## src/rtl/dac_stream_tx.sv

```systemverilog
`default_nettype none
// ============================================================================
// Module   : dac_stream_tx
// Purpose  : Four-channel parallel-in / serial-out bitstream transmitter for
//            sigma-delta DAC pins. One word set per channel is taken through a
//            valid/ready handshake into a holding register. At every frame
//            boundary the held words move into shift registers. They are then
//            shifted out LSB-first, one bit per clock. When no word set is
//            waiting, a midscale idle pattern is sent instead. The frame and
//            bit order match the four-channel ADC bitstream receive buffer.
//
// Ports    : dac_clk_i       in   bit clock, all logic on the rising edge
//            reset           in   asynchronous reset, active low
//            word_valid_i    in   producer presents a word set
//            word_ready_o    out  holding register empty, a set can be taken
//            dac_[a..d]_word_i in WIDTH-bit word for channel A..D
//            dac_[a..d]_o    out  serial bitstream for channel A..D
//            frame_sync_o    out  high while bit 0 of a frame is on the pins
//            underrun_o      out  sticky flag: a running stream ran dry
//            underrun_clr_i  in   clears underrun_o (a new underrun wins)
//
// Revision : 1.0 - initial release
// ============================================================================
module dac_stream_tx #(
    parameter int unsigned WIDTH        = 32,
    parameter logic [31:0] IDLE_PATTERN = 32'hAAAA_AAAA
) (
    input  logic             dac_clk_i,
    input  logic             reset,
    input  logic             word_valid_i,
    output logic             word_ready_o,
    input  logic [WIDTH-1:0] dac_a_word_i,
    input  logic [WIDTH-1:0] dac_b_word_i,
    input  logic [WIDTH-1:0] dac_c_word_i,
    input  logic [WIDTH-1:0] dac_d_word_i,
    output logic             dac_a_o,
    output logic             dac_b_o,
    output logic             dac_c_o,
    output logic             dac_d_o,
    output logic             frame_sync_o,
    output logic             underrun_o,
    input  logic             underrun_clr_i
);

    // ------------------------------------------------------------------------
    // Constants
    // ------------------------------------------------------------------------
    localparam int unsigned           c_num_ch   = 4;
    localparam int unsigned           c_ctr_w    = $clog2(WIDTH);
    localparam logic [c_ctr_w-1:0]    c_ctr_last = c_ctr_w'(WIDTH - 1);
    localparam logic [WIDTH-1:0]      c_idle_word = IDLE_PATTERN[WIDTH-1:0];

    // Stream state. RUN means the frame now being shifted out carries
    // producer data. UNDERRUN means a running stream has fallen back to idle.
    localparam logic [1:0] c_st_idle     = 2'd0;
    localparam logic [1:0] c_st_run      = 2'd1;
    localparam logic [1:0] c_st_underrun = 2'd2;

    // Width sanity check. The counter wraps naturally only for powers of two,
    // and the idle pattern supplies at most 32 bits.
    if (WIDTH < 8 || WIDTH > 32 || (WIDTH & (WIDTH - 1)) != 0) begin : g_bad_width
        $error("dac_stream_tx: WIDTH must be a power of 2 in the range 8..32");
    end

    // ------------------------------------------------------------------------
    // Declarations
    // ------------------------------------------------------------------------
    logic [c_ctr_w-1:0]               r_ctr;
    logic                             r_hold_full;
    logic [1:0]                       r_state;
    logic [1:0]                       w_state_nxt;
    logic                             r_underrun;
    logic                             w_underrun_set;
    logic                             w_boundary;
    logic                             w_accept;
    logic [c_num_ch-1:0][WIDTH-1:0]   w_word_in;
    logic [c_num_ch-1:0]              w_serial;

    // Channel order in the packed array: index 0 = A ... index 3 = D.
    assign w_word_in = {dac_d_word_i, dac_c_word_i, dac_b_word_i, dac_a_word_i};

    // The boundary cycle is the last bit of a frame. The load on its closing
    // edge makes the new bit 0 visible while the counter reads zero.
    assign w_boundary = (r_ctr == c_ctr_last);

    // No bypass: a word set taken on the boundary edge waits in the holding
    // register for the next boundary. This keeps the output timing fixed.
    assign w_accept = word_valid_i & ~r_hold_full;

    // ------------------------------------------------------------------------
    // Bit counter: free-running, wraps at WIDTH (power of two)
    // ------------------------------------------------------------------------
    always_ff @(posedge dac_clk_i or negedge reset) begin
        if (!reset) begin
            r_ctr <= '0;
        end else begin
            r_ctr <= r_ctr + c_ctr_w'(1);
        end
    end

    // ------------------------------------------------------------------------
    // Holding-register occupancy
    // A set can be accepted only while the register is empty, and it is
    // drained only while full. The two updates can never collide.
    // ------------------------------------------------------------------------
    always_ff @(posedge dac_clk_i or negedge reset) begin
        if (!reset) begin
            r_hold_full <= 1'b0;
        end else if (w_accept) begin
            r_hold_full <= 1'b1;
        end else if (w_boundary && r_hold_full) begin
            r_hold_full <= 1'b0;
        end
    end

    // ------------------------------------------------------------------------
    // Per-channel holding and shift registers
    // ------------------------------------------------------------------------
    for (genvar gi = 0; gi < c_num_ch; gi++) begin : g_ch
        logic [WIDTH-1:0] r_hold;
        logic [WIDTH-1:0] r_shift;

        always_ff @(posedge dac_clk_i or negedge reset) begin
            if (!reset) begin
                r_hold <= '0;
            end else if (w_accept) begin
                r_hold <= w_word_in[gi];
            end
        end

        // The boundary load uses r_hold_full as it was before this edge, so a
        // set accepted on the same edge is not picked up.
        always_ff @(posedge dac_clk_i or negedge reset) begin
            if (!reset) begin
                r_shift <= c_idle_word;
            end else if (w_boundary) begin
                r_shift <= r_hold_full ? r_hold : c_idle_word;
            end else begin
                r_shift <= r_shift >> 1;
            end
        end

        assign w_serial[gi] = r_shift[0];
    end

    // ------------------------------------------------------------------------
    // Stream state machine. It changes only on the boundary edge.
    // ------------------------------------------------------------------------
    always_comb begin
        w_state_nxt    = r_state;
        w_underrun_set = 1'b0;
        if (w_boundary) begin
            case (r_state)
                c_st_idle: begin
                    if (r_hold_full) begin
                        w_state_nxt = c_st_run;
                    end
                end
                c_st_run: begin
                    if (!r_hold_full) begin
                        w_state_nxt    = c_st_underrun;
                        w_underrun_set = 1'b1;
                    end
                end
                c_st_underrun: begin
                    if (r_hold_full) begin
                        w_state_nxt = c_st_run;
                    end
                end
                default: begin
                    w_state_nxt = c_st_idle;
                end
            endcase
        end
    end

    always_ff @(posedge dac_clk_i or negedge reset) begin
        if (!reset) begin
            r_state <= c_st_idle;
        end else begin
            r_state <= w_state_nxt;
        end
    end

    // ------------------------------------------------------------------------
    // Sticky underrun flag. A new underrun overrides a clear on the same edge,
    // so no event is lost.
    // ------------------------------------------------------------------------
    always_ff @(posedge dac_clk_i or negedge reset) begin
        if (!reset) begin
            r_underrun <= 1'b0;
        end else if (w_underrun_set) begin
            r_underrun <= 1'b1;
        end else if (underrun_clr_i) begin
            r_underrun <= 1'b0;
        end
    end

    // ------------------------------------------------------------------------
    // Outputs
    // ------------------------------------------------------------------------
    assign word_ready_o = ~r_hold_full;
    assign frame_sync_o = (r_ctr == '0);
    assign underrun_o   = r_underrun;
    assign dac_a_o      = w_serial[0];
    assign dac_b_o      = w_serial[1];
    assign dac_c_o      = w_serial[2];
    assign dac_d_o      = w_serial[3];

endmodule
`default_nettype wire

```

## config.mk

```make
export PLATFORM = ihp-sg13g2
export DESIGN_NAME = dac_stream_tx
export DESIGN_NICKNAME = d
export VERILOG_FILES = /design/src/rtl/dac_stream_tx.sv
export SDC_FILE = /design/constraint.sdc
export NUM_CORES = 1
export LEC_CHECK = 0
export BUFFER_PORTS_ARGS = -buffer_cell sg13g2_buf_4
export CAP_MARGIN = 20
export CORE_UTILIZATION = 57
export DETAILED_ROUTE_END_ITERATION = 10
export PLACE_DENSITY = 0.85
export SLEW_MARGIN = 20
export SYNTH_ARGS = -nofsm -noshare
export SYNTH_HDL_FRONTEND = slang
export SYNTH_SLANG_ARGS = --single-unit
```

## constraint.sdc

```tcl
create_clock -name dac_clk_i -period 1.4 [get_ports dac_clk_i]
set_input_delay 0.07 -clock dac_clk_i [delete_from_list [all_inputs] [get_ports dac_clk_i]]
set_output_delay 0.07 -clock dac_clk_i [all_outputs]
set_load 0.05 [all_outputs]
```

## ihp-sg13g2_excerpts/config.mk

```make
# Excerpt of ihp-sg13g2/config.mk
# The design's config.mk overrides what is set with ?=.
export DONT_USE_CELLS += \
sg13g2_lgcp_1 \
sg13g2_sighold \
sg13g2_slgcp_1 \
sg13g2_dfrbp_2
export CORE_MARGIN ?= 17.5
export PLACE_DENSITY ?= 0.65
export MIN_ROUTING_LAYER    ?= Metal2
export MAX_ROUTING_LAYER    ?= Metal5
```

## ihp-sg13g2_excerpts/tech.lef

```lef
# Excerpt of ihp-sg13g2/lef/sg13g2_tech.lef
LAYER Metal2
  TYPE ROUTING ;
  DIRECTION VERTICAL ;
  PITCH 0.48 ;
  WIDTH 0.20 ;
END Metal2
LAYER Metal3
  TYPE ROUTING ;
  DIRECTION HORIZONTAL ;
  PITCH 0.42 ;
  WIDTH 0.20 ;
END Metal3
LAYER Metal4
  TYPE ROUTING ;
  DIRECTION VERTICAL ;
  PITCH 0.48 ;
  WIDTH 0.20 ;
END Metal4
LAYER Metal5
  TYPE ROUTING ;
  DIRECTION HORIZONTAL ;
  PITCH 0.42 ;
  WIDTH 0.20 ;
END Metal5
# Excerpt of ihp-sg13g2/lef/sg13g2_stdcell.lef
SITE CoreSite
  CLASS CORE ;
  SIZE 0.48 BY 3.78 ;
END CoreSite
```

## ihp-sg13g2_excerpts/setRC.tcl

```tcl
# Excerpt of ihp-sg13g2/setRC.tcl
# Resistance in kohm and capacitance in pF, per um of wire. Final timing uses extracted values instead.
set_layer_rc -layer Metal2 -resistance 2.53519E-03 -capacitance 1.69121E-04
set_layer_rc -layer Metal3 -resistance 1.54329E-03 -capacitance 1.82832E-04
set_layer_rc -layer Metal4 -resistance 6.31424E-04 -capacitance 1.66454E-04
set_layer_rc -layer Metal5 -resistance 6.84051E-04 -capacitance 8.57431E-05
set_wire_rc -signal -resistance 2.07259E-03 -capacitance 1.73072E-04
set_wire_rc -clock -resistance 2.48603E-03 -capacitance 1.44812E-04
```

## ihp-sg13g2_excerpts/cells.lib

```liberty
/* An excerpt, not the whole library; the values are those that the flow read. Cells: for some kinds
   of gate, the type with the most total area after synthesis of run 1. Some cells of the worst
   setup path after layout of run 1 are included. Some of that path's arcs have their delay table,
   with only the index points near the path's slews and loads. Of an arc's conditions, only those
   that set its delay on the path are kept. The other tables are samples, cut to their first index
   points. Everything else is left out. */
/* ihp-sg13g2/lib/sg13g2_stdcell_typ_1p20V_25C.lib */
library (sg13g2_stdcell_typ_1p20V_25C) {
  delay_model : table_lookup;
  capacitive_load_unit (1,pf);
  leakage_power_unit : "1pW";
  time_unit : "1ns";
  voltage_unit : "1V";
  input_threshold_pct_fall : 50;
  input_threshold_pct_rise : 50;
  nom_temperature : 25;
  nom_voltage : 1.2;
  output_threshold_pct_fall : 50;
  output_threshold_pct_rise : 50;
  slew_lower_threshold_pct_fall : 20;
  slew_lower_threshold_pct_rise : 20;
  slew_upper_threshold_pct_fall : 80;
  slew_upper_threshold_pct_rise : 80;
  operating_conditions (sg13g2_stdcell_typ_1p20V_25C) {
    process : 1;
    temperature : 25;
    voltage : 1.2;
  }
  lu_table_template (TIMING_DELAY_7x7ds1) {
    variable_1 : input_net_transition;
    variable_2 : total_output_net_capacitance;
  }
  power_lut_template (passive_POWER_7x1ds1) {
    variable_1 : input_transition_time;
  }
  cell (sg13g2_dfrbpq_1) {
    area : 48.9888;
    cell_leakage_power : 510.516;
    pin (Q) {
      direction : "output";
      function : "IQ";
    }
    pin (CLK) {
      direction : "input";
      capacitance : 0.00276968;
      internal_power () {
        rise_power (passive_POWER_7x1ds1) {
          index_1 ("0.0186, 0.0966");
          values ( \
            "0.0110468, 0.0106605" \
          );
        }
      }
    }
    pin (D) {
      direction : "input";
      capacitance : 0.00141962;
    }
    pin (RESET_B) {
      direction : "input";
      capacitance : 0.00508666;
    }
    ff (IQ,IQN) {
      clear : "RESET_B'";
      clocked_on : "CLK";
      next_state : "D";
    }
  }
  cell (sg13g2_dlygate4sd3_1) {
    area : 16.3296;
    pin (X) {
      direction : "output";
      function : "A";
      timing () {
        related_pin : "A";
        timing_sense : positive_unate;
        timing_type : combinational;
        cell_rise (TIMING_DELAY_7x7ds1) {
          index_1 ("0.0186, 0.0966");
          index_2 ("0.001, 0.0234");
          values ( \
            "0.345051, 0.422955", \
            "0.385669, 0.463611" \
          );
        }
      }
    }
    pin (A) {
      direction : "input";
      capacitance : 0.00150175;
    }
  }
  cell (sg13g2_nand2_1) {
    area : 7.2576;
    pin (Y) {
      direction : "output";
      function : "!(A*B)";
      timing () {
        related_pin : "B";
        timing_sense : negative_unate;
        timing_type : combinational;
        cell_fall (TIMING_DELAY_7x7ds1) {
          index_1 ("0.0186, 0.0966, 0.174");
          index_2 ("0.001, 0.0234");
          values ( \
            "0.0350609, 0.128175", \
            "0.0596944, 0.16506", \
            "0.0739712, 0.196359" \
          );
        }
      }
    }
    pin (A) {
      direction : "input";
      capacitance : 0.00288593;
    }
    pin (B) {
      direction : "input";
      capacitance : 0.00297812;
    }
  }
  cell (sg13g2_nand4_1) {
    area : 10.8864;
    cell_leakage_power : 91.5718;
    pin (Y) {
      direction : "output";
      function : "!(A*B*C*D)";
    }
    pin (A) {
      direction : "input";
      capacitance : 0.00287103;
    }
    pin (B) {
      direction : "input";
      capacitance : 0.00301034;
    }
    pin (C) {
      direction : "input";
      capacitance : 0.00302907;
    }
    pin (D) {
      direction : "input";
      capacitance : 0.00299934;
    }
  }
  cell (sg13g2_nor2b_1) {
    area : 9.072;
    pin (Y) {
      direction : "output";
      function : "!(A+!B_N)";
      timing () {
        related_pin : "B_N";
        timing_sense : positive_unate;
        timing_type : combinational;
        cell_rise (TIMING_DELAY_7x7ds1) {
          index_1 ("0.0186, 0.0966");
          index_2 ("0.001, 0.0234, 0.039");
          values ( \
            "0.0718906, 0.203199, 0.292994", \
            "0.105429, 0.236985, 0.327056" \
          );
        }
      }
    }
    pin (A) {
      direction : "input";
      capacitance : 0.00292348;
    }
    pin (B_N) {
      direction : "input";
      capacitance : 0.00226593;
    }
  }
  cell (sg13g2_o21ai_1) {
    area : 9.072;
    cell_leakage_power : 126.64;
    pin (Y) {
      direction : "output";
      function : "!((A1+A2)*B1)";
      timing () {
        related_pin : "B1";
        timing_sense : negative_unate;
        timing_type : combinational;
        when : "(!A1 * A2)";
        cell_rise (TIMING_DELAY_7x7ds1) {
          index_1 ("0.0186, 0.0966");
          index_2 ("0.001, 0.0234");
          values ( \
            "0.0262113, 0.103863", \
            "0.049992, 0.147256" \
          );
        }
      }
    }
    pin (A1) {
      direction : "input";
      capacitance : 0.00337155;
    }
    pin (A2) {
      direction : "input";
      capacitance : 0.0033406;
    }
    pin (B1) {
      direction : "input";
      capacitance : 0.00320963;
    }
  }
}
```

; ---- Cells and area after synthesis of run 1, for the excerpt's cell types
[synth_cells_by_type]
columns = cell_type, n, total_area_um2
row1 = dfrbpq_1, 265, 12982.0
row2 = o21ai_1, 189, 1714.6
row3 = nand4_1, 125, 1360.8
row4 = nand2_1, 61, 442.7
row5 = nor2b_1, 2, 18.1
row6 = types not in the excerpt (17), 229, 2908.5
row7 = total, 871, 19426.8

; ---- Slew, load and delay along the final worst setup path of run 1
; Loads are pin plus wire capacitance. Wire resistance can move a delay away from a plain table lookup.
[layout_path_start]
kind = input -> register
input_arrival_ns = 0.0700
[layout_path_arcs]
columns = cell_type, arc, edge_in_out, wire_delay_in_ns, in_slew_ns, fanout, output_load_pF, arc_delay_ns
row1 = dlygate4sd3_1, A->X, rise->rise, 0.0000, 0.0000, 1, 0.0049, 0.3488
row2 = buf_4, A->X, rise->rise, 0.0000, 0.0410, 2, 0.0126, 0.0923
row3 = nor2b_1, B_N->Y, rise->rise, 0.0002, 0.0305, 3, 0.0197, 0.1863
row4 = buf_2, A->X, rise->rise, 0.0002, 0.1799, 8, 0.0492, 0.1944
row5 = buf_1, A->X, rise->rise, 0.0019, 0.1080, 8, 0.0418, 0.2037
row6 = buf_1, A->X, rise->rise, 0.0004, 0.1754, 6, 0.0334, 0.1990
row7 = nand2_1, B->Y, rise->fall, 0.0001, 0.1422, 1, 0.0103, 0.1158
row8 = o21ai_1, B1->Y, fall->rise, 0.0002, 0.0807, 1, 0.0076, 0.0726
[layout_path_end]
arrival_ns = 1.4861
required_ns = 1.5516
path_slack_ns = 0.0655

==> impl_metrics.yaml, run 1 <==
setup_path:
  cp.arrival_ns: 1.49
  cp_cell_sequence: "dlygate4sd3_1, buf_4, nor2b_1, buf_2, buf_1, buf_1, nand2_1, o21ai_1"
  end_kind: "register"
  crit_top_cell: "buf_1"
  crit_path_max_fanout: 8
  slowest_delay_ns: 0.35
  worst_path_max_delay_cell: "dlygate4sd3_1"
  worstPathRequired_ns: 1.55
  critPathTopFamily: "buffers and inverters"
  worst_setup_path_start_kind: "input port"
  critPathKind: "input port to register"
  crit_buf_inv: 5
yosys:
  synthDominantCellAreaShare: 0.668
  synth.yosys.warnings: 1
  synthesis.nets: 1003
  synth_area_um2: 19400
  syn_area_per_cell_um2: 22.3
  synth_area_leaders: "dfrbpq_1 67%, o21ai_1 8.8%, nand4_1 7.0%"
  ys_types: 22
  syn_inst: 871
  yosysSeqAreaShare: 0.668
  yosysTopAreaCell: "dfrbpq_1"
  synth_seq_cells: 265
die:
  core-area_um2: 33400
  dieArea_um2: 48200
  chipWidth_um: 220
  initial_utilization: 0.581
  rows: 48
  die_y_um: 220
  num_io_pins: 139
  tap_cells: 0
power:
  peakVddDrop_v: 0.0113
  p_leak_nw: 737
  p_per_area_nw_per_um2: 736
placed_design:
  gp_congestion: 0.530
  dp_hpwl_um: 25700
  portBuffers: 138
  dp.cells: 1113
timing:
  fmax_mhz: 749
  period_minus_slack_ns: 1.33
  period_share: 0.953
  fanout_violations: 0
  hold_violations: 0
  tightest_slew_ns: 0.282
  slew_violations: 0
  rsz0062_at_grt: "no"
  fin_setup_tns_ns: 0
  finalSetupViolations: 0
  fin_worst_skew_ns: 0.00493
  slew_headroom: 0.888
final_layout:
  drive_above_1_share: 0.166
  multi_input_area_um2: 4960
  final_cell_mix: "265 x dfrbpq_1, 189 x o21ai_1, 158 x buf_1"
  nNetsFinal: 1420
  fillers: 1124
  antenna-diode-count: 0
  finalNonFillerCells: 1294
  synthToLayoutAreaGrowth_pct: 33.7
  final_common_cell: "dfrbpq_1"
  seq_area_um2: 13000
global_route:
  overflow: 0
  grt_max_degree: 9
  grt_use_total: 0.107
  grt_pass1_vias: 8540
  antenna_found_initial: 0
  grt_pass1_wl_um: 60700
clocking:
  cts_setup_buffers: 0
  clock_tree.root_cell: "buf_8"
  worstSkewPairLatency_ns: 0.30
  cts_buffer_depth: 3
  cts_sinks: 265
  cts_buffers: 43
  h-tree-depth: 3
  clk_pin_slew_ns: 0.03
  cts_tree: "done"
detailed_routing:
  wl_per_cell_um: 30.1
  viasPerCell: 6.31
  drc: 0
  metal2_length_um: 22100
  metal4_length_um: 960
  drtIter0Drc: 503
  route.metal3.wl_um: 15900
  ant_nets: 0
  via_count: 8170
  first_pass_iters: 5
  routed_wirelength_um: 39000
outcome:
  outcome: "finished clean"
flow_run:
  cap_viol_max_count: 0
hold_path:
  hold_class: "input port to asynchronous set/reset pin"
[flip-flops by register name (all words and copies together), names as in the netlist]
signal        count
g_ch.r_shift    128
r_ctr             5
r_state           2
r_hold_full       1
g_ch.r_hold     128
underrun_o        1
[cells by family after synthesis]
logic type             synth area share
AO/OA/AOI/OAI                    0.0898
XOR/XNOR                        0.00299
buffers and inverters            0.0765
flip-flops                        0.668
multiplexers                     0.0644
AND/OR/NAND/NOR                  0.0980
[cell type report]
type | count | share of cell area
sequential | 265 | 0.500
timing repair buffer | 453 | 0.216
multi-input combinational | 461 | 0.191
clock buffer | 50 | 0.0798
inverter | 64 | 0.0134
clock inverter | 1 | 0.000210
[report_power, final]
part / switching [mW] / internal [mW] / total [mW]
clock network: 2.23 / 4.71 / 6.94
registers: 0.213 / 10.9 / 11.1
logic: 0.430 / 0.657 / 1.09
total: 2.87 / 16.2 / 19.1
[timing repair]
item | in CTS | in global routing
hold buffers | 130 | 0
endpoints found under the setup margin | 0 | 5
hold endpoints to repair | 130 | 0
gates resized for setup | 0 | 3
[metrics by stage]
step	cell area (µm²)	hold slack, ns	worst slack [ns]	power [mW]	util
floorplan	19400	0.152	0.411	11.4	-
global placement	21800	0.229	0.211	11.9	0.650
global route	26000	0.100	0.00126	19.5	0.777
CTS	26000	0.0874	0.0864	19.1	0.776
detailed placement	21800	0.231	0.112	12.0	0.651
finish	26000	0.107	0.0655	19.1	0.777
[final timing paths]
kind                       cells after the start                start             endpoint  slack [ns]
setup / recovery                               8         word_valid_i   g_ch[2].r_hold[19]        0.07
hold / removal                                 2                reset   g_ch[1].r_shift[4]        0.11
setup reg to reg                               6          r_hold_full   g_ch[2].r_hold[19]        0.09
hold reg to reg                                1  g_ch[0].r_shift[20]  g_ch[0].r_shift[19]        0.25
max in group asynchronous                      4                reset          r_hold_full        0.79
min in group dac_clk_i                         1  g_ch[0].r_shift[20]  g_ch[0].r_shift[19]        0.25
[cell usage after synthesis]
library cell    n
buf_1          21
buf_8          18
nand3_1         2
buf_2          26
inv_1          64
buf_16          3
xnor2_1         2
mux2_1         69
o21ai_1       189
buf_4          13
or3_1           1
dfrbpq_1      265
and2_1          2
and4_1          1
nor2_1          1
nor4_1          1
a21oi_1         2
nand4_1       125
nand2_1        61
nor2b_1         2
a21o_1          1
xor2_1          2
[layer usage]
metal,share of wire,global-route usage,vias to the layer above
Metal2,0.57,0.287,3835
Metal1,-,-,4135
Metal5,0,0,-
Metal3,0.41,0.156,200
Metal4,0.025,0.000364,0
(Power assumes the default switching activity.)
==> inputs of run 2 (changes only) <==
--- a/config.mk
+++ b/config.mk
@@ -5,11 +5,12 @@
 export SDC_FILE = /design/constraint.sdc
 export NUM_CORES = 1
 export LEC_CHECK = 0
+export ABC_AREA = 1
 export BUFFER_PORTS_ARGS = -buffer_cell sg13g2_buf_4
 export CAP_MARGIN = 20
-export CORE_UTILIZATION = 57
+export CORE_UTILIZATION = 56
 export DETAILED_ROUTE_END_ITERATION = 10
-export PLACE_DENSITY = 0.85
+export PLACE_DENSITY = 0.84
 export SLEW_MARGIN = 20
 export SYNTH_ARGS = -nofsm -noshare
 export SYNTH_HDL_FRONTEND = slang
==> impl_metrics.yaml, run 2 <==
yosys:
  yosys-top-cells-count: "265 x dfrbpq_1, 130 x o21ai_1, 128 x mux2_1, 60 x nand2b_1, 52 x nand2_2"
  synth_area_um2: 18700
  synth_ff_type: "dfrbpq_1"
  synth.yosys.warnings: 1
  synth_seq_cells: 265
  syn_area_per_cell_um2: 25.9
  synth-xor-area-share: 0.00155
  ys_types: 22
  synth_compound_area_frac: 0.0635
  syn_inst: 721
  synthDominantCellAreaShare: 0.694
  synth_most_common_cell: "dfrbpq_1"
  yosysTopAreaCell: "dfrbpq_1"
  synthMuxAreaShare: 0.124
  synth-simple-area-share: 0.0731
  yosysSeqAreaShare: 0.694
  synth_area_leaders: "dfrbpq_1 69%, mux2_1 12%, o21ai_1 6.3%"
  synth_comb_area_leader: "multiplexers"
  synthesis.nets: 853
clocking:
  cts_buffer_depth: 3
  cts_sinks: 265
  clock_tree.root_cell: "buf_8"
  h-tree-depth: 3
  cts_buffers: 43
  cts_tree: "done"
  worstSkewPairLatency_ns: 0.30
  clk_pin_slew_ns: 0.03
setup_path:
  rr_worst_depth: 9
  end_kind: "register"
  r2r_slack_ns: 0.08
  rr_endpoint: "g_ch[1].r_shift[11]"
  worstPathRequired_ns: 1.55
  worst_setup_path_start_kind: "register"
  crit_path_max_fanout: 8
  cp.arrival_ns: 1.46
  critPathLaunch: "r_ctr[0]"
  rr_startpoint: "r_ctr[0]"
  critPathKind: "register to register"
global_route:
  grt_use_total: 0.0950
  antenna_found_initial: 0
  grt_pass1_wl_um: 52500
  overflow: 0
  grt_max_degree: 9
  grt_pass1_vias: 7251
die:
  rows: 47
  dieArea_um2: 47400
  chipWidth_um: 218
  core-area_um2: 32400
  die_y_um: 218
  initial_utilization: 0.577
  num_io_pins: 139
  tap_cells: 0
detailed_routing:
  metal2_length_um: 19400
  routed_wirelength_um: 34000
  via_count: 6563
  route.metal3.wl_um: 14200
  metal4_length_um: 362
  ant_nets: 0
  drc: 0
  wl_per_cell_um: 30.2
  drtIter0Drc: 328
  first_pass_iters: 4
  viasPerCell: 5.83
final_layout:
  antenna-diode-count: 0
  final_cell_mix: "265 x dfrbpq_1, 140 x buf_4, 130 x o21ai_1, 130 x dlygate4sd3_1, 128 x mux2_1"
  drive_above_1_share: 0.251
  top_regs: "g_ch.r_hold (128), g_ch.r_shift (128), r_ctr (5)"
  synthToLayoutAreaGrowth_pct: 35.5
  fillers: 1021
  nNetsFinal: 1252
  final_area_um2: 25300
  final_common_cell: "dfrbpq_1"
timing:
  slew_violations: 0
  fanout_violations: 0
  fin_worst_skew_ns: 0.00813
  slew_headroom: 0.890
  timing.final.ws_setup_ns: 0.0833
  fmax_mhz: 759
  hold_violations: 0
  period_minus_slack_ns: 1.32
  finalSetupViolations: 0
  tightest_slew_ns: 0.277
  period_share: 0.941
  fin_hold_ws_ns: 0.151
hold_path:
  hold_path_end: "r_hold_full"
  hold_depth: 5
  hp-start: "word_valid_i"
  hold_class: "input port to register"
power:
  peakVddDrop_v: 0.00754
  fin_total_pwr_mw: 20.2
  p_leak_nw: 732
  p_per_area_nw_per_um2: 795
flow_run:
  cap_viol_max_count: 0
placed_design:
  gp_congestion: 0.531
  portBuffers: 138
  dp_hpwl_um: 22000
  place_area_um2: 21100
  pre_cts_slack_ns: 0.0945
outcome:
  outcome: "finished clean"
run 2: cell types whose count changed in the layout (fill, tap and decap cells not counted), sizes merged, moves of 55 or more:
cell and delta:
buf -57, inv -55, o21ai -59, nand2b +60, mux2 +59, nand4 -124
run 2: worst max path at each step:
| stage | slack (ns) | to | cells past startpoint |
|---|---|---|---|
| CTS | 0.06 | g_ch[1].r_shift[15] | 9 |
| finish | 0.08 | g_ch[1].r_shift[11] | 9 |
| floorplan | 0.38 | g_ch[0].r_shift[28] | 9 |
| global placement | 0.18 | g_ch[1].r_shift[11] | 9 |
| global route | -0.02 | g_ch[0].r_shift[16] | 8 |
| detailed placement | 0.09 | g_ch[1].r_shift[11] | 9 |
run 2: routing by layer:
metal   part of all wire  vias up  track usage
Metal1                 -     3491            -
Metal2              0.57     3004        0.254
Metal3              0.42       68        0.138
Metal4             0.011        0     0.000278
Metal5                 0        -            0
run 2: timing repair:
action | 4_1_cts | 5_1_grt
setup endpoints to repair | 0 | 11
resized for setup | 0 | 2
hold endpoints to repair | 133 | 0
setup buffers | 0 | 4
hold buffers | 130 | 0
run 2: kinds of logic after synthesis:
group	count (synthesis)
AO/OA/AOI/OAI	131
XOR/XNOR	2
buffers and inverters	51
flip-flops	265
multiplexers	128
AND/OR/NAND/NOR	144
run 2: area by class of cell:
cell class / instances / area, µm² / share of cell area
inverters: 9 / 52.6 / 0.00208
multi-input cells: 405 / 4910 / 0.194
clock inverters: 1 / 5.44 / 0.000215
clock buffers: 50 / 2070 / 0.0818
flip-flops and latches: 265 / 13000 / 0.512
repair buffers: 396 / 5330 / 0.210
run 2: stage by stage:
step | utilization | std cells | setup TNS (ns)
final | 0.782 | 1126 | 0
after global placement | 0.652 | 941 | 0
after floorplan | - | 721 | 0
after global routing | 0.782 | 1126 | -0.0338
after CTS | 0.781 | 1122 | 0
after detailed placement | 0.652 | 941 | 0
run 2: critical path: stages, from the launching register on:
cell and delay (ns):
dfrbpq_1 0.20, nand2_2 0.08, nor3_2 0.19, nand2_2 0.10, nor2_2 0.11, buf_8 0.12, buf_8 0.08, buf_2 0.12
nand2b_1 0.08, o21ai_1 0.07
run 2: power breakdown:
group	internal, mW	switching [mW]
logic	1.09	0.397
clock network	4.71	2.21
registers	11.3	0.437
